This design was run with modified .lib files in place of the original ASAP7 PDK's. Gate delays, capacitances and power were changed (see the excerpt below), so these are not the results of the original ASAP7. The PDK's .lef, .gds and wire RC files are unchanged.

==> src/rtl/bp_pkg.sv <==
// bp_pkg: shared types and default constants for the branch-predictor update scheduler
package bp_pkg;
  localparam int PHT_IDX_W = 12;
  localparam int GHR_W = 12;
  localparam logic [1:0] PHT_INIT_VAL = 2'b10;
  typedef enum logic {INIT, RUN} bp_state_e;
  typedef struct packed {
    logic [PHT_IDX_W-1:0] idx;
    logic                 taken;
  } bp_upd_t;
endpackage

==> src/rtl/bp_upd_fifo.sv <==
// bp_upd_fifo: ordered dual-write, single-read FIFO with occupancy count
//   clk, rst      : clock, asynchronous active-low reset
//   flush_i       : drop all entries
//   we0_i/wd0_i   : older write port, lands before port 1 when both fire
//   we1_i/wd1_i   : younger write port
//   re_i/rd_o     : pop request and head entry
//   count_o       : occupancy
// The producer guarantees room for every write it issues.
module bp_upd_fifo #(
  parameter int W = 13,
  parameter int QDEPTH = 4,
  localparam int PW = $clog2(QDEPTH),
  localparam int CW = PW + 1
) (
  input  logic          clk,
  input  logic          rst,
  input  logic          flush_i,
  input  logic          we0_i,
  input  logic [W-1:0]  wd0_i,
  input  logic          we1_i,
  input  logic [W-1:0]  wd1_i,
  input  logic          re_i,
  output logic [W-1:0]  rd_o,
  output logic [CW-1:0] count_o
);
  logic [W-1:0] mem_q [QDEPTH];
  logic [PW-1:0] wptr_q, rptr_q;
  logic [CW-1:0] cnt_q;
  logic [1:0] nenq;
  assign nenq = {1'b0, we0_i} + {1'b0, we1_i};
  always_ff @(posedge clk or negedge rst) begin
    if (!rst) begin
      wptr_q <= '0;
      rptr_q <= '0;
      cnt_q  <= '0;
    end else if (flush_i) begin
      wptr_q <= '0;
      rptr_q <= '0;
      cnt_q  <= '0;
    end else begin
      wptr_q <= wptr_q + PW'(nenq);
      rptr_q <= rptr_q + PW'(re_i);
      cnt_q  <= cnt_q + CW'(nenq) - CW'(re_i);
    end
  end
  // lane 1 takes the slot after lane 0 only when lane 0 also writes
  always_ff @(posedge clk) begin
    if (we0_i) mem_q[wptr_q] <= wd0_i;
    if (we1_i) mem_q[we0_i ? wptr_q + PW'(1) : wptr_q] <= wd1_i;
  end
  assign rd_o = mem_q[rptr_q];
  assign count_o = cnt_q;
endmodule

==> src/rtl/bp_update_sched.sv <==
// bp_update_sched: gshare PHT write sequencer and global history owner
//   clk, rst                : clock, asynchronous active-low reset
//   reinit                  : restart the table initialisation walk
//   upd_valid/pc/taken_0/1  : resolved branches, lane 0 older than lane 1
//   upd_ready               : both lanes may transfer this cycle
//   pht_we/widx/wtaken/winit: registered PHT write port
//   ghr                     : committed global history
//   init_busy               : initialisation walk in progress
//   q_count                 : pending update count
module bp_update_sched #(
  parameter int PC_W = 14,
  parameter int IDX_W = 12,
  parameter int GHR_W = 12,
  parameter int QDEPTH = 4,
  localparam int CW = $clog2(QDEPTH) + 1
) (
  input  logic             clk,
  input  logic             rst,
  input  logic             reinit,
  input  logic             upd_valid_0,
  input  logic [PC_W-1:0]  upd_pc_0,
  input  logic             upd_taken_0,
  input  logic             upd_valid_1,
  input  logic [PC_W-1:0]  upd_pc_1,
  input  logic             upd_taken_1,
  output logic             upd_ready,
  output logic             pht_we,
  output logic [IDX_W-1:0] pht_widx,
  output logic             pht_wtaken,
  output logic             pht_winit,
  output logic [GHR_W-1:0] ghr,
  output logic             init_busy,
  output logic [CW-1:0]    q_count
);
  import bp_pkg::*;
  typedef struct packed {
    logic [IDX_W-1:0] idx;
    logic             taken;
  } upd_t;
  bp_state_e state_q, state_d;
  logic [IDX_W-1:0] init_cnt_q, init_cnt_d, widx_q, widx_d;
  logic [GHR_W-1:0] ghr_q, ghr_d, g1;
  logic we_q, we_d, winit_q, winit_d, wtaken_q, wtaken_d;
  logic run, xfer0, xfer1, deq;
  upd_t e0, e1, head;
  assign run = state_q == RUN;
  // credit only the occupancy at cycle start; a same-cycle pop does not count
  assign upd_ready = run && q_count <= CW'(QDEPTH - 2);
  assign init_busy = !run;
  assign xfer0 = upd_valid_0 && upd_ready && !reinit;
  assign xfer1 = upd_valid_1 && upd_ready && !reinit;
  assign deq = run && q_count != '0 && !reinit;
  // lane 1 hashes against history already shifted by lane 0
  assign g1 = xfer0 ? {ghr_q[GHR_W-2:0], upd_taken_0} : ghr_q;
  assign e0.idx = upd_pc_0[IDX_W+1:2] ^ IDX_W'(ghr_q);
  assign e0.taken = upd_taken_0;
  assign e1.idx = upd_pc_1[IDX_W+1:2] ^ IDX_W'(g1);
  assign e1.taken = upd_taken_1;
  bp_upd_fifo #(.W(IDX_W + 1), .QDEPTH(QDEPTH)) u_fifo (
    .clk     (clk),
    .rst     (rst),
    .flush_i (reinit),
    .we0_i   (xfer0),
    .wd0_i   (e0),
    .we1_i   (xfer1),
    .wd1_i   (e1),
    .re_i    (deq),
    .rd_o    (head),
    .count_o (q_count)
  );
  always_comb begin
    state_d = state_q;
    init_cnt_d = init_cnt_q;
    ghr_d = xfer1 ? {g1[GHR_W-2:0], upd_taken_1} : g1;
    we_d = 1'b0;
    winit_d = 1'b0;
    wtaken_d = 1'b0;
    widx_d = '0;
    if (reinit) begin
      state_d = INIT;
      init_cnt_d = '0;
      ghr_d = '0;
    end else if (!run) begin
      we_d = 1'b1;
      winit_d = 1'b1;
      widx_d = init_cnt_q;
      init_cnt_d = init_cnt_q + IDX_W'(1);
      state_d = &init_cnt_q ? RUN : INIT;
    end else if (deq) begin
      we_d = 1'b1;
      widx_d = head.idx;
      wtaken_d = head.taken;
    end
  end
  always_ff @(posedge clk or negedge rst) begin
    if (!rst) begin
      state_q    <= INIT;
      init_cnt_q <= '0;
      ghr_q      <= '0;
      we_q       <= 1'b0;
      winit_q    <= 1'b0;
      wtaken_q   <= 1'b0;
      widx_q     <= '0;
    end else begin
      state_q    <= state_d;
      init_cnt_q <= init_cnt_d;
      ghr_q      <= ghr_d;
      we_q       <= we_d;
      winit_q    <= winit_d;
      wtaken_q   <= wtaken_d;
      widx_q     <= widx_d;
    end
  end
  assign pht_we = we_q;
  assign pht_winit = winit_q;
  assign pht_wtaken = wtaken_q;
  assign pht_widx = widx_q;
  assign ghr = ghr_q;
endmodule

==> config.mk <==
export PLATFORM = asap7
export DESIGN_NAME = bp_update_sched
export DESIGN_NICKNAME = d
export VERILOG_FILES = /design/src/rtl/bp_pkg.sv /design/src/rtl/bp_upd_fifo.sv /design/src/rtl/bp_update_sched.sv
export SDC_FILE = /design/constraint.sdc
export NUM_CORES = 1
export LEC_CHECK = 0
export BUFFER_PORTS_ARGS = -buffer_cell BUFx2_ASAP7_75t_R
export CORE_MARGIN = 1.5
export CORE_UTILIZATION = 43
export CORNER = TC
export CTS_CLUSTER_DIAMETER = 15
export DETAILED_ROUTE_END_ITERATION = 12
export PLACE_DENSITY = 0.74
export SYNTH_ARGS = -nofsm -noshare
export SYNTH_HDL_FRONTEND = slang
export SYNTH_HIERARCHICAL = 1
export SYNTH_MINIMUM_KEEP_SIZE = 0
export SYNTH_SLANG_ARGS = --single-unit
export TC_NLDM_LIB_FILES = /design/modified/asap7sc7p5t_AO_RVT_TT_nldm_211120.lib /design/modified/asap7sc7p5t_INVBUF_RVT_TT_nldm_220122.lib /design/modified/asap7sc7p5t_OA_RVT_TT_nldm_211120.lib /design/modified/asap7sc7p5t_SIMPLE_RVT_TT_nldm_211120.lib /design/modified/asap7sc7p5t_SEQ_RVT_TT_nldm_220123.lib
==> constraint.sdc <==
# times in ps, capacitances in fF
create_clock -name clk -period 350 [get_ports clk]
set_clock_uncertainty 15 [all_clocks]
set_input_delay 70 -clock clk [delete_from_list [all_inputs] [get_ports clk]]
set_output_delay 70 -clock clk [all_outputs]
set_load 2 [all_outputs]
==> asap7_excerpts/config.mk <==
# Some lines of asap7/config.mk
# A value set with ?= is a default, which the design's own settings replace.
export DONT_USE_CELLS          = *x1p*_ASAP7* *xp*_ASAP7*
export DONT_USE_CELLS          += SDF* ICG*
export IO_PLACER_H             ?= M4
export IO_PLACER_V             ?= M5
export PLACE_DENSITY ?= 0.60
export MIN_ROUTING_LAYER       ?= M2
export MIN_CLK_ROUTING_LAYER   ?= M4
export MAX_ROUTING_LAYER       ?= M7
==> asap7_excerpts/tech.lef <==
# Some lines of asap7/lef/asap7_tech_1x_201209.lef
LAYER M2
  TYPE ROUTING ;
  DIRECTION HORIZONTAL ;
  WIDTH 0.018 ;
  PITCH 0.045 0.036 ;
END M2
LAYER M3
  TYPE ROUTING ;
  DIRECTION VERTICAL ;
  PITCH 0.036 ;
  WIDTH 0.018 ;
END M3
LAYER M4
  TYPE ROUTING ;
  DIRECTION HORIZONTAL ;
  PITCH 0.048 ;
  WIDTH 0.024 ;
END M4
LAYER M5
  TYPE ROUTING ;
  DIRECTION VERTICAL ;
  PITCH 0.048 ;
  WIDTH 0.024 ;
END M5
LAYER M6
  TYPE ROUTING ;
  DIRECTION HORIZONTAL ;
  PITCH 0.064 ;
  WIDTH 0.032 ;
END M6
LAYER M7
  TYPE ROUTING ;
  DIRECTION VERTICAL ;
  PITCH 0.064 ;
  WIDTH 0.032 ;
  TYPE ROUTING ;
  DIRECTION VERTICAL ;
END M7
# Some lines of asap7/lef/asap7sc7p5t_28_R_1x_220121a.lef
SITE asap7sc7p5t
  CLASS CORE ;
  SIZE 0.054 BY 0.270 ;
END asap7sc7p5t
==> asap7_excerpts/setRC.tcl <==
# Some lines of asap7/setRC.tcl
# Resistance in kohm and capacitance in fF, per um of wire. Final timing uses extracted values instead.
set_layer_rc -layer M2 -resistance 4.62311E-02 -capacitance 1.84542E-01
set_layer_rc -layer M3 -resistance 3.63251E-02 -capacitance 1.53955E-01
set_layer_rc -layer M4 -resistance 2.03083E-02 -capacitance 1.89434E-01
set_layer_rc -layer M5 -resistance 1.93005E-02 -capacitance 1.71593E-01
set_layer_rc -layer M6 -resistance 1.18619E-02 -capacitance 1.76146E-01
set_layer_rc -layer M7 -resistance 1.25311E-02 -capacitance 1.47030E-01
set_wire_rc -signal -resistance 3.23151E-02 -capacitance 1.73323E-01
set_wire_rc -clock -resistance 5.13971E-02 -capacitance 1.44549E-01
==> asap7_excerpts/modified/cells.lib <==
/* modified .lib: these are not the original PDK's values */
/* An excerpt, not the whole library; the values are the modified ones that the flow read. Cells:
   for some kinds of gate, the type with the most instances after synthesis of run 1. Some cells of
   the worst setup path after layout of run 1 are included. Delay tables are given for some arcs of
   that path, cut to the rows and columns near its slews and loads. Where several tables fit an
   arc's edges, the slowest sets its delay; tables that set no delay on this path are left out. The
   other tables are samples, cut to their first index points. Units and nominal conditions, the same
   in each file, are given once. Other cells, attributes and tables are omitted. */
/* /design/modified/asap7sc7p5t_AO_RVT_TT_nldm_211120.lib (modified) */
library (asap7sc7p5t_AO_RVT_TT_nldm_211120) {
  delay_model : table_lookup;
  capacitive_load_unit (1,ff);
  leakage_power_unit : "1pW";
  time_unit : "1ps";
  voltage_unit : "1V";
  nom_voltage : 0.7;
  lu_table_template (delay_template_7x7_x1) {
    variable_1 : input_net_transition;
    variable_2 : total_output_net_capacitance;
  }
  cell (AO211x2_ASAP7_75t_R) {
    area : 0.23328;
    pin (Y) {
      direction : output;
      function : "(A1 * A2) + (B) + (C)";
      timing () {
        related_pin : "A2";
        timing_sense : positive_unate;
        timing_type : combinational;
        cell_fall (delay_template_7x7_x1) {
          index_1 ("10, 20");
          index_2 ("2.88, 5.76, 11.52");
          values ( \
            "25.8371, 30.9908, 40.0594", \
            "27.8017, 32.9604, 42.0263" \
          );
        }
      }
    }
    pin (A1) {
      direction : input;
      capacitance : 0.80514;
      rise_capacitance : 0.791855;
      fall_capacitance : 0.80514;
    }
    pin (A2) {
      direction : input;
      capacitance : 0.758627;
      rise_capacitance : 0.751866;
      fall_capacitance : 0.758627;
    }
    pin (B) {
      direction : input;
      capacitance : 0.729919;
      rise_capacitance : 0.717728;
      fall_capacitance : 0.729919;
    }
    pin (C) {
      direction : input;
      capacitance : 0.765283;
      rise_capacitance : 0.765283;
      fall_capacitance : 0.763661;
    }
  }
  cell (AO21x1_ASAP7_75t_R) {
    area : 0.08748;
    leakage_power () {
      value : 77.6531;
    }
    pin (Y) {
      direction : output;
      function : "(A1 * A2) + (B)";
    }
    pin (A1) {
      direction : input;
      capacitance : 0.494862;
      rise_capacitance : 0.494862;
      fall_capacitance : 0.487256;
    }
    pin (A2) {
      direction : input;
      capacitance : 0.507318;
      rise_capacitance : 0.507318;
      fall_capacitance : 0.506953;
    }
    pin (B) {
      direction : input;
      capacitance : 0.507956;
      rise_capacitance : 0.502414;
      fall_capacitance : 0.507956;
    }
  }
}
/* /design/modified/asap7sc7p5t_INVBUF_RVT_TT_nldm_220122.lib (modified) */
library (asap7sc7p5t_INVBUF_RVT_TT_nldm_211120) {
  lu_table_template (delay_template_7x7_x1) {
    variable_1 : input_net_transition;
    variable_2 : total_output_net_capacitance;
  }
  cell (BUFx2_ASAP7_75t_R) {
    area : 0.0729;
    leakage_power () {
      value : 91.4054;
    }
    pin (Y) {
      direction : output;
      function : "A";
      timing () {
        related_pin : "A";
        timing_sense : positive_unate;
        timing_type : combinational;
        cell_rise (delay_template_7x7_x1) {
          index_1 ("5, 10");
          index_2 ("1.44, 2.88");
          values ( \
            "9.25511, 11.0671", \
            "10.2266, 12.0006" \
          );
        }
      }
    }
    pin (A) {
      direction : input;
      capacitance : 0.432766;
      rise_capacitance : 0.432766;
      fall_capacitance : 0.432726;
    }
  }
  cell (INVx1_ASAP7_75t_R) {
    area : 0.04374;
    leakage_power () {
      value : 36.3227;
    }
    pin (Y) {
      direction : output;
      function : "!A";
      timing () {
        related_pin : "A";
        timing_sense : negative_unate;
        timing_type : combinational;
        cell_fall (delay_template_7x7_x1) {
          index_1 ("10, 20");
          index_2 ("1.44, 2.88");
          values ( \
            "9.65162, 14.095", \
            "12.7056, 17.4816" \
          );
        }
      }
    }
    pin (A) {
      direction : input;
      capacitance : 0.464946;
      rise_capacitance : 0.464946;
      fall_capacitance : 0.464735;
    }
  }
}
/* /design/modified/asap7sc7p5t_OA_RVT_TT_nldm_211120.lib (modified) */
library (asap7sc7p5t_OA_RVT_TT_nldm_211120) {
  lu_table_template (delay_template_7x7_x1) {
    variable_1 : input_net_transition;
    variable_2 : total_output_net_capacitance;
  }
  power_lut_template (power_template_7x7_x1) {
    variable_1 : input_transition_time;
    variable_2 : total_output_net_capacitance;
  }
  cell (OA21x2_ASAP7_75t_R) {
    area : 0.10206;
    leakage_power () {
      value : 128.032;
    }
    pin (Y) {
      direction : output;
      function : "(A1 * B) + (A2 * B)";
      timing () {
        related_pin : "A1";
        timing_sense : positive_unate;
        timing_type : combinational;
        cell_rise (delay_template_7x7_x1) {
          index_1 ("5, 10");
          index_2 ("1.44, 2.88, 5.76");
          values ( \
            "17.2486, 20.2644, 25.4988", \
            "18.4923, 21.5061, 26.734" \
          );
        }
      }
      internal_power () {
        related_pin : "B";
        when : "(!A1 * A2)";
        rise_power (power_template_7x7_x1) {
          index_1 ("5, 10");
          index_2 ("1.44, 2.88");
          values ( \
            "0.21454, 0.224908", \
            "0.209966, 0.220021" \
          );
        }
      }
    }
    pin (A1) {
      direction : input;
      capacitance : 0.510309;
      rise_capacitance : 0.503373;
      fall_capacitance : 0.510309;
    }
    pin (A2) {
      direction : input;
      capacitance : 0.5381;
      rise_capacitance : 0.53721;
      fall_capacitance : 0.5381;
    }
    pin (B) {
      direction : input;
      capacitance : 0.526842;
      rise_capacitance : 0.526842;
      fall_capacitance : 0.519902;
    }
  }
}
/* /design/modified/asap7sc7p5t_SIMPLE_RVT_TT_nldm_211120.lib (modified) */
library (asap7sc7p5t_SIMPLE_RVT_TT_nldm_211120) {
  lu_table_template (delay_template_7x7_x1) {
    variable_1 : input_net_transition;
    variable_2 : total_output_net_capacitance;
  }
  power_lut_template (power_template_7x7_x1) {
    variable_1 : input_transition_time;
    variable_2 : total_output_net_capacitance;
  }
  cell (AND2x2_ASAP7_75t_R) {
    area : 0.08748;
    pin (Y) {
      direction : output;
      function : "(A * B)";
      timing () {
        related_pin : "B";
        timing_sense : positive_unate;
        timing_type : combinational;
        cell_rise (delay_template_7x7_x1) {
          index_1 ("5, 10, 20");
          index_2 ("1.44, 2.88, 5.76");
          values ( \
            "10.6631, 12.6498, 16.1109", \
            "11.5731, 13.5561, 17.0048", \
            "13.2496, 15.2179, 18.6769" \
          );
        }
      }
    }
    pin (A) {
      direction : input;
      capacitance : 0.425327;
      rise_capacitance : 0.425327;
      fall_capacitance : 0.413691;
    }
    pin (B) {
      direction : input;
      capacitance : 0.463163;
      rise_capacitance : 0.462902;
      fall_capacitance : 0.463163;
    }
  }
  cell (AND3x1_ASAP7_75t_R) {
    area : 0.08748;
    leakage_power () {
      value : 72.5472;
    }
    pin (Y) {
      direction : output;
      function : "(A * B * C)";
    }
    pin (A) {
      direction : input;
      capacitance : 0.518984;
      rise_capacitance : 0.51841;
      fall_capacitance : 0.518984;
    }
    pin (B) {
      direction : input;
      capacitance : 0.486653;
      rise_capacitance : 0.486653;
      fall_capacitance : 0.476169;
    }
    pin (C) {
      direction : input;
      capacitance : 0.486015;
      rise_capacitance : 0.486015;
      fall_capacitance : 0.474564;
    }
  }
  cell (FAx1_ASAP7_75t_R) {
    area : 0.20412;
    leakage_power () {
      value : 146.41;
    }
    pin (CON) {
      direction : output;
      function : "(!A * !B) + (!A * !CI) + (!B * !CI)";
      timing () {
        related_pin : "B";
        timing_sense : negative_unate;
        timing_type : combinational;
        when : "(!A * CI)";
        cell_rise (delay_template_7x7_x1) {
          index_1 ("10, 20");
          index_2 ("0.72, 1.44");
          values ( \
            "16.9649, 21.4556", \
            "19.3818, 23.9148" \
          );
        }
      }
    }
    pin (SN) {
      direction : output;
      function : "(A * B * !CI) + (A * !B * CI) + (!A * B * CI) + (!A * !B * !CI)";
    }
    pin (A) {
      direction : input;
      capacitance : 1.99139;
      rise_capacitance : 1.98739;
      fall_capacitance : 1.99139;
    }
    pin (B) {
      direction : input;
      capacitance : 2.17641;
      rise_capacitance : 2.17549;
      fall_capacitance : 2.17641;
    }
    pin (CI) {
      direction : input;
      capacitance : 1.62896;
      rise_capacitance : 1.62661;
      fall_capacitance : 1.62896;
    }
  }
  cell (NAND2x1_ASAP7_75t_R) {
    area : 0.08748;
    leakage_power () {
      value : 97.622;
    }
    pin (Y) {
      direction : output;
      function : "(!A) + (!B)";
      timing () {
        related_pin : "A";
        timing_sense : negative_unate;
        timing_type : combinational;
        cell_rise (delay_template_7x7_x1) {
          index_1 ("5, 10, 20");
          index_2 ("0.72, 1.44, 2.88");
          values ( \
            "8.09414, 10.4062, 14.9158", \
            "9.43215, 11.8201, 16.3146", \
            "12.2855, 14.6285, 19.1787" \
          );
        }
      }
    }
    pin (A) {
      direction : input;
      capacitance : 0.831754;
      rise_capacitance : 0.831754;
      fall_capacitance : 0.801336;
    }
    pin (B) {
      direction : input;
      capacitance : 0.831878;
      rise_capacitance : 0.830628;
      fall_capacitance : 0.831878;
    }
  }
  cell (NOR2x1_ASAP7_75t_R) {
    area : 0.08748;
    leakage_power () {
      value : 72.2153;
    }
    pin (Y) {
      direction : output;
      function : "(!A * !B)";
      timing () {
        related_pin : "A";
        timing_sense : negative_unate;
        timing_type : combinational;
        cell_rise (delay_template_7x7_x1) {
          index_1 ("5, 10, 20");
          index_2 ("0.72, 1.44");
          values ( \
            "6.7422, 8.78036", \
            "7.83449, 9.88874", \
            "9.56874, 11.8546" \
          );
        }
      }
    }
    pin (A) {
      direction : input;
      capacitance : 0.871183;
      rise_capacitance : 0.838456;
      fall_capacitance : 0.871183;
    }
    pin (B) {
      direction : input;
      capacitance : 0.884947;
      rise_capacitance : 0.884947;
      fall_capacitance : 0.882798;
    }
  }
  cell (OR3x1_ASAP7_75t_R) {
    area : 0.08748;
    leakage_power () {
      value : 84.9564;
    }
    pin (Y) {
      direction : output;
      function : "(A) + (B) + (C)";
      timing () {
        related_pin : "C";
        timing_sense : positive_unate;
        timing_type : combinational;
        cell_fall (delay_template_7x7_x1) {
          index_1 ("10, 20, 40");
          index_2 ("0.72, 1.44");
          values ( \
            "20.6425, 23.1963", \
            "22.1254, 24.6756", \
            "24.7438, 27.3191" \
          );
        }
      }
      internal_power () {
        related_pin : "C";
        rise_power (power_template_7x7_x1) {
          index_1 ("5, 10, 20");
          index_2 ("0.72, 1.44, 2.88");
          values ( \
            "0.104326, 0.108691, 0.112457", \
            "0.10048, 0.104764, 0.109213", \
            "0.0964761, 0.0998257, 0.103486" \
          );
        }
      }
    }
    pin (A) {
      direction : input;
      capacitance : 0.656575;
      rise_capacitance : 0.656575;
      fall_capacitance : 0.654247;
    }
    pin (B) {
      direction : input;
      capacitance : 0.613899;
      rise_capacitance : 0.601335;
      fall_capacitance : 0.613899;
    }
    pin (C) {
      direction : input;
      capacitance : 0.614216;
      rise_capacitance : 0.60048;
      fall_capacitance : 0.614216;
    }
  }
  cell (TIEHIx1_ASAP7_75t_R) {
    area : 0.04374;
    leakage_power () {
      value : 0.850528;
    }
    pin (H) {
      direction : output;
      function : "1";
    }
  }
  cell (XNOR2x1_ASAP7_75t_R) {
    area : 0.17496;
    pin (Y) {
      direction : output;
      function : "(A * B) + (!A * !B)";
      timing () {
        related_pin : "B";
        timing_sense : positive_unate;
        timing_type : combinational;
        when : "A";
        cell_fall (delay_template_7x7_x1) {
          index_1 ("10, 20, 40");
          index_2 ("1.44, 2.88");
          values ( \
            "20.085, 24.2317", \
            "23.3622, 27.4977", \
            "28.7975, 33.018" \
          );
        }
      }
    }
    pin (A) {
      direction : input;
      capacitance : 1.26123;
      rise_capacitance : 1.23368;
      fall_capacitance : 1.26123;
    }
    pin (B) {
      direction : input;
      capacitance : 1.25857;
      rise_capacitance : 1.24952;
      fall_capacitance : 1.25857;
    }
  }
  cell (XNOR2x2_ASAP7_75t_R) {
    area : 0.16038;
    leakage_power () {
      value : 182.133;
    }
    pin (Y) {
      direction : output;
      function : "(A * B) + (!A * !B)";
    }
    pin (A) {
      direction : input;
      capacitance : 0.807304;
      rise_capacitance : 0.803766;
      fall_capacitance : 0.807304;
    }
    pin (B) {
      direction : input;
      capacitance : 0.780489;
      rise_capacitance : 0.780489;
      fall_capacitance : 0.693689;
    }
  }
}
/* /design/modified/asap7sc7p5t_SEQ_RVT_TT_nldm_220123.lib (modified) */
library (asap7sc7p5t_SEQ_RVT_TT_nldm_220123) {
  lu_table_template (delay_template_7x7) {
    variable_1 : input_net_transition;
    variable_2 : total_output_net_capacitance;
  }
  power_lut_template (passive_power_template_7x1) {
    variable_1 : input_transition_time;
  }
  cell (DFFASRHQNx1_ASAP7_75t_R) {
    area : 0.37908;
    pin (QN) {
      direction : output;
      function : "IQN";
      timing () {
        related_pin : "CLK";
        timing_sense : non_unate;
        timing_type : rising_edge;
        cell_rise (delay_template_7x7) {
          index_1 ("5, 10, 20");
          index_2 ("1.44, 2.88, 5.76");
          values ( \
            "32.7541, 37.7009, 45.883", \
            "33.7534, 38.7036, 46.8863", \
            "35.7096, 40.6545, 48.8343" \
          );
        }
      }
    }
    pin (CLK) {
      direction : input;
      capacitance : 0.347174;
      rise_capacitance : 0.347174;
      fall_capacitance : 0.345822;
    }
    pin (D) {
      direction : input;
      capacitance : 0.421259;
      rise_capacitance : 0.421259;
      fall_capacitance : 0.419066;
    }
    pin (RESETN) {
      direction : input;
      capacitance : 0.554842;
      rise_capacitance : 0.554842;
      fall_capacitance : 0.552993;
    }
    pin (SETN) {
      direction : input;
      capacitance : 0.809588;
      rise_capacitance : 0.80793;
      fall_capacitance : 0.809588;
    }
    ff (IQN,IQNN) {
      clear : "!SETN";
      clocked_on : "CLK";
      next_state : "!D";
      preset : "!RESETN";
    }
  }
  cell (DFFHQNx1_ASAP7_75t_R) {
    area : 0.2916;
    leakage_power () {
      value : 112.571;
    }
    pin (QN) {
      direction : output;
      function : "IQN";
    }
    pin (CLK) {
      direction : input;
      capacitance : 0.356052;
      rise_capacitance : 0.35585;
      fall_capacitance : 0.356052;
      internal_power () {
        when : "(!D * !QN)";
        fall_power (passive_power_template_7x1) {
          index_1 ("5, 10");
          values ( \
            "0.504977, 0.501956" \
          );
        }
      }
    }
    pin (D) {
      direction : input;
      capacitance : 0.419117;
      rise_capacitance : 0.419117;
      fall_capacitance : 0.41678;
    }
    ff (IQN,IQNN) {
      clocked_on : "CLK";
      next_state : "!D";
    }
  }
}
# results with the modified .lib
Word level (Yosys, flattened, before mapping)
Memory sizes are Yosys's and may differ from the RTL's.
Cells that the tools add are included.
W data, S select, Z words.

storage, ports and cells
  register bits after elaboration = 47
  RAM bits = 52
  bits of input ports = 35
  logic and storage cells = 60
  memories kept = 1

operators by class
  $add $sub $neg = 7
  order comparisons = 1
  equal/unequal tests = 1
  mux-type cells = 27
  bitwise operators = 2
  reduce and logical (&&, ||, !) cells = 11

memories
  name          words  width  rd ports  clocked after memory_dff  write ports  RTL line           source
  u_fifo.mem_q  4      13     1         0                         2            bp_upd_fifo.sv:26  logic [W-1:0] mem_q [QDEPTH];

operators with widths
  operator                 count
  $mux W12                 8
  $xor A12 B12 Y12         2
  $mux W1                  15
  $add A12 B1 Y12 const B  1
  $reduce_and A12 Y1       1
  $logic_and A1 B1 Y1      7
  $mux W2                  3
  $add A3 B2 Y3            1
  $le A3 B2 Y1 const B     1
  $mux W3                  1
  $reduce_bool A3 Y1       1
  $sub A3 B1 Y3            1
  $add A1 B1 Y2            1
  $add A2 B1 Y2            1
  $add A2 B1 Y2 const B    1
  $add A2 B2 Y2            1
  $logic_not A1 Y1         2
  $ne A2 B2 Y1 const B     1

Depth between registers and ports, before layout
Gate-level depths: netlist of run 1.

  depth after elaboration = 8
  gate-level depth with buffers = 14
  depth with buffers taken out = 11

Hierarchy
Netlist of run 1, hierarchy kept.

modules (own cells, without submodules)
  module           instances  cells each  area each (sq um)  seq. area each (sq um)
  bp_upd_fifo      1          429         54.981             17.817
  bp_update_sched  1          290         38.972             15.163

Worst setup path after synthesis of run 1
Ideal clock, no wire load.

  path type = input -> register
  start point = input port reinit
  end point = register u_fifo.cnt_q[2], in the netlist u_fifo/count_o[2]
  library setup time = 10.5 ps
  data arrival time = 329.6 ps
  slack = -5.0 ps
  stages on the path = 13
  cell sequence = BUFx2 > INVx1 > BUFx2 > BUFx2 > BUFx2 > AND3x1 > XNOR2x2 > XNOR2x1 > OR2x2 > FAx1 > XNOR2x2 > XNOR2x2 > AND2x2

on the way
  longest elaborated chain between the ends = 6
  elaborated cells between the ends (all ways) = 8

RTL lines
  element               RTL line               source
  start, declared       bp_update_sched.sv:19  input logic reinit,
  $logic_not A1 Y1      bp_update_sched.sv:51  assign xfer1 = upd_valid_1 && upd_ready && !reinit;
  $logic_and A1 B1 Y1   bp_update_sched.sv:51
  named net xfer1       bp_update_sched.sv:44  logic run, xfer0, xfer1, deq;
  $add A1 B1 Y2         bp_upd_fifo.sv:30      assign nenq = {1'b0, we0_i} + {1'b0, we1_i};
  $add A3 B2 Y3         bp_upd_fifo.sv:43      cnt_q <= cnt_q + CW'(nenq) - CW'(re_i);
  $sub A3 B1 Y3         bp_upd_fifo.sv:43
  $mux W3               bp_upd_fifo.sv:36      end else if (flush_i) begin
  end signal, assigned  bp_upd_fifo.sv:43
  end, declared         bp_upd_fifo.sv:28      logic [CW-1:0] cnt_q;

The timed path passes the listed nets, and every way through them passes these cells.
A chain may end at the register's enable or synchronous reset.

Worst setup path after layout of run 1
  start point = register u_fifo.cnt_q[0], in the netlist u_fifo/count_o[0]
  end point = register u_fifo.cnt_q[2], in the netlist u_fifo/count_o[2]

on the way
  longest elaborated chain between the ends = 8
  elaborated cells between the ends (all ways) = 13

RTL lines
  element                                                     RTL line                                      source
  $le A3 B2 Y1                                                bp_update_sched.sv:48                         assign upd_ready = run && q_count <= CW'(QDEPTH - 2);
  $logic_and A1 B1 Y1                                         bp_update_sched.sv:48
  $logic_and A1 B1 Y1, on equally long branches (2 in a row)  bp_update_sched.sv:50, bp_update_sched.sv:51
  $add A1 B1 Y2                                               bp_upd_fifo.sv:30
  $add A3 B2 Y3                                               bp_upd_fifo.sv:43
  $sub A3 B1 Y3 (*)                                           bp_upd_fifo.sv:43
  $mux W3 (*)                                                 bp_upd_fifo.sv:36

Every way passes the cells marked *; elsewhere a longest branch is shown, timed or not.

Cells and area after synthesis of run 1, for the excerpt's cell types
instances and area
  library cell      count  area (sq um)
  INVx1             93     4.068
  OA21x2            64     6.532
  BUFx2             63     4.593
  OR3x1             61     5.336
  AO21x1            60     5.249
  DFFHQNx1          52     15.163
  DFFASRHQNx1       47     17.817
  NAND2x1           35     3.062
  AO211x2           27     6.299
  AND3x1            26     2.274
  XNOR2x2           20     3.208
  XNOR2x1           14     2.449
  NOR2x1            14     1.225
  AND2x2            13     1.137
  FAx1              2      0.408
  TIEHIx1           2      0.087
  other types (20)  126    15.047
  total             719    93.954

Cell delays on the worst setup path of the routed design of run 1
Loads are pin plus wire capacitance. Wire resistance can move a delay away from a plain table lookup.

launch
  path type = register -> register
  clock arrival at the launching flip-flop = 33.1 ps

arcs
  library cell  pins       edge in and out  input wire delay (ps)  input transition (ps)  fanout  load (fF)  arc delay (ps)
  DFFASRHQNx1   CLK to QN  rise to rise     0.0                    13.9                   3       2.02       36.5
  INVx1         A to Y     rise to fall     0.1                    18.6                   3       2.00       14.0
  AO211x2       A2 to Y    fall to fall     0.1                    17.1                   8       6.48       32.8
  OR3x1         C to Y     fall to fall     1.5                    26.8                   2       1.08       24.3
  INVx1         A to Y     fall to rise     0.1                    10.3                   2       1.43       11.1
  XNOR2x2       A to Y     rise to fall     0.1                    14.9                   2       1.80       35.2
  XNOR2x1       B to Y     fall to fall     0.1                    12.4                   2       1.71       21.6
  OR2x2         B to Y     fall to fall     0.2                    17.3                   2       2.82       21.0
  FAx1          B to CON   fall to rise     0.2                    11.4                   1       0.83       18.0
  XNOR2x2       B to Y     rise to fall     0.0                    27.0                   1       0.78       35.3
  XNOR2x2       B to Y     fall to rise     0.1                    8.9                    1       0.48       25.3
  AND2x2        B to Y     rise to rise     0.0                    7.8                    1       0.46       9.8

end of the path
  data arrival time = 320.3 ps
  required time = 357.7 ps
  slack = 37.4 ps

# results with the modified .lib
==> results of run 1 <==
==> worst register-to-register path, stage delays in order, from the launching register on <==
cell and delay [ps]:
DFFASRHQNx1 36, INVx1 14, AO211x2 33, OR3x1 26, INVx1 11, XNOR2x2 35, XNOR2x1 22, OR2x2 21
FAx1 18, XNOR2x2 35, XNOR2x2 25, AND2x2 10
==> state kept, by name, summed over array words and instances (netlist names) <==
signal	flops
ghr	12
init_cnt_q	12
pht_we	1
pht_widx	12
pht_winit	1
pht_wtaken	1
run	1
u_fifo/count_o	3
u_fifo/mem_q	52
u_fifo/rptr_q	2
u_fifo/wptr_q	2
==> layout make-up <==
type | instances | area, µm²
Fill cell | 1105 | 115
Multi-Input combinational cell | 438 | 49.3
Sequential cell | 99 | 33.0
Timing Repair Buffer | 80 | 6.09
Inverter | 96 | 4.27
Tap cell | 108 | 3.15
Tie cell | 47 | 2.06
Clock buffer | 12 | 1.27
Clock inverter | 4 | 0.321
==> layer usage <==
metal  vias up  global-route usage  share of wire
M7           -            0.000887        0.00097
M6           2                   0              0
M5           2              0.0130          0.018
M4          50              0.0235           0.12
M3         508               0.152           0.48
M2        3686               0.187           0.38
M1        2486                   -              -
==> power by group through the flow <==
stage	Combinational, mW	Clock, mW	Sequential [mW]
2_1_floorplan	0.0651	0	0.261
6_report	0.0803	0.173	0.256
3_3_place_gp	0.0795	0	0.262
3_5_place_dp	0.0797	0	0.262
4_1_cts	0.0800	0.174	0.256
5_1_grt	0.0841	0.182	0.256
==> worst paths after layout <==
check | endpoint | startpoint | slack (ps) | depth (start not counted)
worst max-delay path | u_fifo/count_o[2] | u_fifo/count_o[0] | 37 | 11
worst max register to register | u_fifo/count_o[2] | u_fifo/count_o[0] | 37 | 11
max in group asynchronous | pht_widx[6] | rst | 258 | 1
worst min-delay path | u_fifo/count_o[0] | u_fifo/count_o[0] | 27 | 2
worst min register to register | u_fifo/count_o[0] | u_fifo/count_o[0] | 27 | 2
min in group asynchronous | ghr[5] | rst | 37 | 1
==> logic make-up after synthesis <==
family | count (synthesis) | synth area share
buffers and inverters | 180 | 0.123
flip-flops | 99 | 0.351
XOR/XNOR | 34 | 0.0602
AO/OA/AOI/OAI | 225 | 0.289
adder cells (fa/ha/maj) | 2 | 0.00435
other | 2 | 0.000931
AND/OR/NAND/NOR | 177 | 0.171
==> through the flow <==
step | cells | hold WS, ps | util | area (µm²) | power, mW
4_1_cts | 884 | 26.6 | 0.463 | 99.5 | 0.510
3_5_place_dp | 868 | 26.5 | 0.455 | 97.9 | 0.342
3_3_place_gp | 868 | 26.5 | 0.455 | 97.9 | 0.341
6_report | 884 | 26.6 | 0.463 | 99.5 | 0.509
2_1_floorplan | 764 | 25.1 | - | 96.0 | 0.326
5_1_grt | 884 | 27.3 | 0.463 | 99.5 | 0.523
==> cell usage in the layout (no fill, tap or decap), types with 3 or more instances in the layout <==
cell type	synthesis	layout
AND2x2	13	13
OA211x2	28	28
BUFx3	5	18
OAI21x1	3	3
AND3x1	26	25
TIEHIx1	2	47
NOR2x1	14	14
OA21x2	64	64
XNOR2x1	14	14
AOI211x1	7	7
NAND2x1	35	35
DFFHQNx1	52	52
AO211x2	27	27
INVx2	2	3
OR3x1	61	61
INVx1	93	93
XNOR2x2	20	20
BUFx4	0	9
AND4x1	12	12
OR2x2	3	3
DFFASRHQNx1	47	47
BUFx2	63	64
AO21x1	60	60
OR4x1	7	7
AOI21x1	9	9
AO32x1	25	25
==> impl_metrics.toml, run 1 <==
[synthesis]
ys_async_sr_fraction = 0.475
synth.most_common_cell = "INVx1"
synth_top_area_share = 0.190
seq_area_frac_synth = 0.351
syn_area_per_cell_um2 = 0.131
synth_cell_types = 36
yosysWarnings = 33
synthTopCellsByCount = "93 x INVx1, 64 x OA21x2, 63 x BUFx2"
syn_area_um2 = 94.0
synthFlopType = "DFFHQNx1"
synth-seq-cells = 99
ys_top_cells_by_area = "DFFASRHQNx1 19%, DFFHQNx1 16%, OA21x2 7.0%, AO211x2 6.7%, OR3x1 5.7%"
synthCells = 719
yosysTopAreaCell = "DFFASRHQNx1"

[timing]
rsz0062_at_grt = "false"
tightest_slew_ps = 104
max_slew_margin = 0.674
period_minus_slack_ps = 313
finalWorstSetupSlack_ps = 37.4
report.final.slew_viol_count = 0
fin_crit_sh = 0.893
hold_viol = 0
finalSetupViolations = 0
tns_ps = 0
timing.fmax_mhz = 3200

[cts]
root_buffer = "BUFx4"
cts-buffers-inserted = 9
path_clk_slew_ps = 14
cts_tree = "built"
cts_setup_buffers = 0
postCtsResizedCells = 0
hold_buffers = 0
clock-sinks = 99
htreeDepth = 3
clock_latency_ps = 33
clk_path_buf_depth = 2

[min_path]
min_path_type = "flop to flop"

[worst_setup_path]
slowest_stage = "DFFASRHQNx1"
cp-end-kind = "flop"
path_common_cell = "XNOR2x2"
cp.required_ps = 358
arrival_ps = 320
worstPathMaxFanout = 8
cp-start-kind = "flop"
max_stage_delay_ps = 36
critPathTopFamily = "XOR/XNOR gates"
worst-path-buf-inv = 2
worst-setup-path-type = "flop to flop"
worstPathCellList = "INVx1, AO211x2, OR3x1, INVx1, XNOR2x2, XNOR2x1, OR2x2, FAx1, XNOR2x2, XNOR2x2, AND2x2"

[pwr]
pwr_density_cell_nw_per_um2 = 5120
switching_share = 0.261
power.switching_mw = 0.133
leakagePower_nw = 59.6
p_int_mw = 0.376
p_comb_frac = 0.158
max-vdd-ir-drop_v = 0.00170
p_seq_frac = 0.503
clkPwrFrac = 0.339

[route]
drtAntennaViolNets = 0
drcViolationCount = 0
dr.first_iter.drc_count = 162
wire_per_inst_um = 2.32
routed_via_density = 7.62
first_pass_iters = 6
routed_wl_um = 2060
vias = 6734
wl_m4_um = 250
dr_wl_m3_um = 986
drt-m2-wl_um = 777

[job]
cap_violations = 0

[global_routing]
globalRouteOverflowTotal = 0
globalRouteTotalUtil = 0.0774
grt_pass1_vias = 5951
grt_pass1_wl_um = 3140
grt_max_degree = 56

[floorplanning]
placementRows = 54
die_y_um = 17.8
die_w_um = 17.8
io_pins = 67
coreArea_um2 = 215
start_util = 0.437
dieArea_um2 = 316

[placement]
post-place-ws_ps = 33.4
place.gp.congestion = 0.559
io_buffers = 62
hpwlAfterDp_um = 1410

[layout]
num_antenna_cells = 0
syn2layout_area_growth_pct = 5.88
final_nets = 808
drive_gt1_frac = 0.331

[run_status]
status = "completed"
Power figures use the tool's default switching activity.
==> inputs of run 2 (changes only) <==
HOLD_SLACK_MARGIN = 12.0   (was unset)
PLACE_DENSITY = 0.72   (was 0.74)
clock period = 300 ps   (was 350 ps; I/O delays follow)
# results with the modified .lib
==> impl_metrics.toml, run 2 (synthesized netlist as in run 1, its figures left out) <==
[floorplanning]
dieArea_um2 = 316
die_w_um = 17.8
die_y_um = 17.8
io_pins = 67
start_util = 0.437
placementRows = 54
coreArea_um2 = 215

[global_routing]
globalRouteTotalUtil = 0.0790
globalRouteOverflowTotal = 0
grt_pass1_vias = 6030
grt_max_degree = 48
grt_pass1_wl_um = 3240

[worst_setup_path]
cp.required_ps = 310
cp-start-kind = "flop"
arrival_ps = 304
worst-setup-path-type = "flop to flop"
worstPathMaxFanout = 3
r2r_slack_ps = 6
cp-end-kind = "flop"

[placement]
place_inst = 878
hpwlAfterDp_um = 1470
io_buffers = 62
place.gp.congestion = 0.573

[pwr]
pwr_density_cell_nw_per_um2 = 6230
leakagePower_nw = 62.0
max-vdd-ir-drop_v = 0.00238

[cts]
clk_path_buf_depth = 2
htreeDepth = 3
clock_latency_ps = 34
root_buffer = "BUFx4"
cts-buffers-inserted = 9
postCtsResizedCells = 0
cts_tree = "built"
path_clk_slew_ps = 15
clock-sinks = 99

[timing]
max_slew_margin = 0.634
hold_viol = 0
tns_ps = 0
period_minus_slack_ps = 294
fin_crit_sh = 0.981
tightest_slew_ps = 117
finalSetupViolations = 0
report.final.slew_viol_count = 0
timing.fmax_mhz = 3400

[layout]
largest-register = "u_fifo/mem_q"
final_common_cell = "INVx1"
largest_reg_flops = 52
stdcell_count = 896
final_nets = 820
final_cell_mix = "88 x INVx1, 64 x OA21x2, 62 x BUFx2"
syn2layout_area_growth_pct = 7.91
drive_gt1_frac = 0.348
num_antenna_cells = 0

[route]
top_layer = "M5"
routed_wl_um = 2080
first_pass_iters = 4
drt-m2-wl_um = 791
vias = 6756
wl_m4_um = 243
routed_via_density = 7.54
wire_per_inst_um = 2.33
dr.first_iter.drc_count = 126
dr_wl_m3_um = 998
drtAntennaViolNets = 0
drcViolationCount = 0

[run_status]
status = "completed"

[job]
cap_violations = 0

[min_path]
min_path_type = "primary input to async pin"
run 2: report_power, final:
part	internal (mW)	switching [mW]	total (mW)
clock	0.121	0.118	0.238
sequential	0.290	0.00774	0.298
combinational	0.0561	0.0395	0.0957
run 2: stage by stage:
step           setup slack, ps  hold slack (ps)  total power, mW  utilization  instance area, µm²
2_1_floorplan            -20.4             25.2            0.381            -                96.4
3_3_place_gp              3.69             27.2            0.400        0.461                99.0
3_5_place_dp            -0.810             27.3            0.401        0.461                99.0
4_1_cts                   3.73             21.6            0.634        0.471                 101
5_1_grt                -0.0479             21.0            0.651        0.472                 101
6_report                  5.75             22.5            0.632        0.472                 101
run 2: layout make-up:
cell class                      count  area [µm²]
Clock buffer                       11        1.50
Clock inverter                      5       0.671
Fill cell                        1090         114
Inverter                           96        4.33
Multi-Input combinational cell    438        49.4
Sequential cell                    99        33.0
Tap cell                          108        3.15
Tie cell                           47        2.06
Timing Repair Buffer               92        7.26
run 2: path summary, 6_finish.rpt:
path | from | endpoint | cells after the start
worst max-delay path | u_fifo/count_o[0] | u_fifo/count_o[2] | 11
worst min-delay path | rst | pht_widx[8] | 1
worst max register to register | u_fifo/count_o[0] | u_fifo/count_o[2] | 11
worst min register to register | init_cnt_q[3] | init_cnt_q[3] | 2
max in group asynchronous | rst | u_fifo/wptr_q[0] | 1
min in group clk | reinit | ghr[0] | 2
run 2: routing by layer:
layer	global-route usage	vias to the layer above
M7	0	-
M6	0	0
M5	0.0122	0
M4	0.0247	66
M3	0.156	495
M2	0.192	3688
M1	-	2507
run 2: worst max-delay path: stages, from the launching register on:
cell and delay [ps]:
DFFASRHQNx1 38, INVx2 9, AO211x2 25, OR3x1 22, INVx2 8, XNOR2x2 34
XNOR2x1 21, OR2x2 21, FAx1 19, XNOR2x2 36, XNOR2x2 25, AND2x2 10
run 2: what timing repair did:
item / in CTS / in global routing
hold buffers: 0 / 0
setup buffers: 0 / 2
setup endpoints to repair: 0 / 1
==> inputs of run 3 (changes only) <==
CORE_UTILIZATION = 60   (was 43)
PLACE_DENSITY = 0.91   (was 0.72)
# results with the modified .lib
==> impl_metrics.toml, run 3 (synthesized netlist as in run 1, its figures left out) <==
[pwr]
clkPwrFrac = 0.348
switching_share = 0.262
power_mw = 0.607
p_comb_frac = 0.159
p_int_mw = 0.447
leakagePower_nw = 61.5
p_seq_frac = 0.493
pwr_density_cell_nw_per_um2 = 6030
max-vdd-ir-drop_v = 0.00219
power.switching_mw = 0.159

[route]
wl_m4_um = 293
dr_wl_m3_um = 1020
vias = 6803
drcViolationCount = 0
routed_wl_um = 2000
routed_via_density = 7.75
drtAntennaViolNets = 0
drt-m2-wl_um = 639
wire_per_inst_um = 2.28
first_pass_iters = 4
dr.first_iter.drc_count = 215

[timing]
fin_crit_sh = 0.994
finalSetupViolations = 0
tightest_slew_ps = 103
max_slew_margin = 0.677
tns_ps = 0
timing.fmax_mhz = 3350
report.final.slew_viol_count = 0
finalWorstSetupSlack_ps = 1.85
hold_viol = 0
period_minus_slack_ps = 298

[worst_setup_path]
cp-end-kind = "flop"
max_stage_delay_ps = 36
path_common_cell = "XNOR2x2"
arrival_ps = 307
worst-setup-path-type = "flop to flop"
cp.required_ps = 309
cp-start-kind = "flop"
worstPathCellList = "INVx2, AO211x2, OR3x1, INVx2, XNOR2x2, XNOR2x1, OR2x2, FAx1, XNOR2x2, XNOR2x2, AND2x2"
worstPathMaxFanout = 4
slowest_stage = "XNOR2x2"

[cts]
htreeDepth = 3
cts-buffers-inserted = 9
cts_tree = "built"
path_clk_slew_ps = 13
root_buffer = "BUFx4"
hold_buffers = 0
postCtsResizedCells = 0
clock_latency_ps = 34
clk_path_buf_depth = 2
clock-sinks = 99

[layout]
final_cell_mix = "88 x INVx1, 64 x OA21x2, 63 x BUFx2"
drive_gt1_frac = 0.348
syn2layout_area_growth_pct = 7.04
finish.utilization = 0.664
stdcell_count = 878
num_antenna_cells = 0
final_nets = 820
final_common_cell = "INVx1"
largest_reg_flops = 52
largest-register = "u_fifo/mem_q"
fillers = 673

[global_routing]
globalRouteOverflowTotal = 0
grt_pass1_vias = 6221
grt_max_degree = 48
grt_pass1_wl_um = 3120
globalRouteTotalUtil = 0.0988

[placement]
hpwlAfterDp_um = 1460
io_buffers = 62
place_inst = 860
post-place-ws_ps = -2.78
place.gp.congestion = 0.571

[floorplanning]
die_w_um = 15.5
io_pins = 67
start_util = 0.620
die_y_um = 15.5
placementRows = 45
coreArea_um2 = 152
dieArea_um2 = 241

[job]
cap_violations = 0

[min_path]
min_path_type = "primary input to flop"

[run_status]
status = "completed"
run 3: cell count changes in the layout (fill, tap and decap cells not counted), sizes merged:
cell | before | now
BUF | 103 | 104
INV | 100 | 99
run 3: worst paths after layout:
path	start	to	depth (start not counted)	slack, ps
hold / removal	reinit	run	2	21
min in group asynchronous	rst	pht_widx[6]	1	26
max in group asynchronous	rst	ghr[5]	1	217
setup / recovery	u_fifo/count_o[1]	u_fifo/count_o[2]	11	2
setup reg to reg	u_fifo/count_o[1]	u_fifo/count_o[2]	11	2
hold reg to reg	init_cnt_q[3]	init_cnt_q[3]	2	28
run 3: power groups by stage:
| stage | clock network (mW) | logic [mW] | registers [mW] |
|---|---|---|---|
| after global routing | 0.223 | 0.101 | 0.299 |
| final | 0.211 | 0.0966 | 0.299 |
| after detailed placement | 0 | 0.0951 | 0.306 |
| after CTS | 0.211 | 0.0956 | 0.299 |
| after floorplan | 0 | 0.0765 | 0.304 |
| after global placement | 0 | 0.0942 | 0.306 |
run 3: cell type report:
cell class	instances	area, µm²	share of cell area
tie cells	47	2.06	0.0204
flip-flops and latches	99	33.0	0.328
multi-input cells	438	49.4	0.492
clock inverters	4	0.598	0.00594
inverters	96	4.33	0.0431
clock buffers	12	1.34	0.0133
repair buffers	92	7.20	0.0716
well taps	90	2.62	0.0261
run 3: worst max-delay path: cells and delay by family, from the launching register on:
family | cells | cell delay (ps)
xor+xnor | 4 | 119
simple gates | 3 | 53
flops | 1 | 35
compound gates | 1 | 26
buf+inv | 2 | 21
fa+ha+maj | 1 | 18
run 3: through the flow:
step	instance area [µm²]	hold WS [ps]
after floorplan	96.4	25.2
after global placement	98.5	27.0
after detailed placement	98.5	28.3
after CTS	100	20.5
after global routing	101	20.0
final	101	20.8
run 3: layer usage:
metal | global-route usage | share of wire | up-vias
M7 | 0 | 0 | -
M6 | 0 | 0 | 0
M5 | 0.0199 | 0.025 | 0
M4 | 0.0325 | 0.15 | 56
M3 | 0.208 | 0.51 | 591
M2 | 0.217 | 0.32 | 3647
M1 | - | - | 2509
run 3: timing repair:
action                     in CTS  in global routing
setup endpoints to repair       0                  1
hold endpoints to repair        0                  0
setup buffers                   0                  2
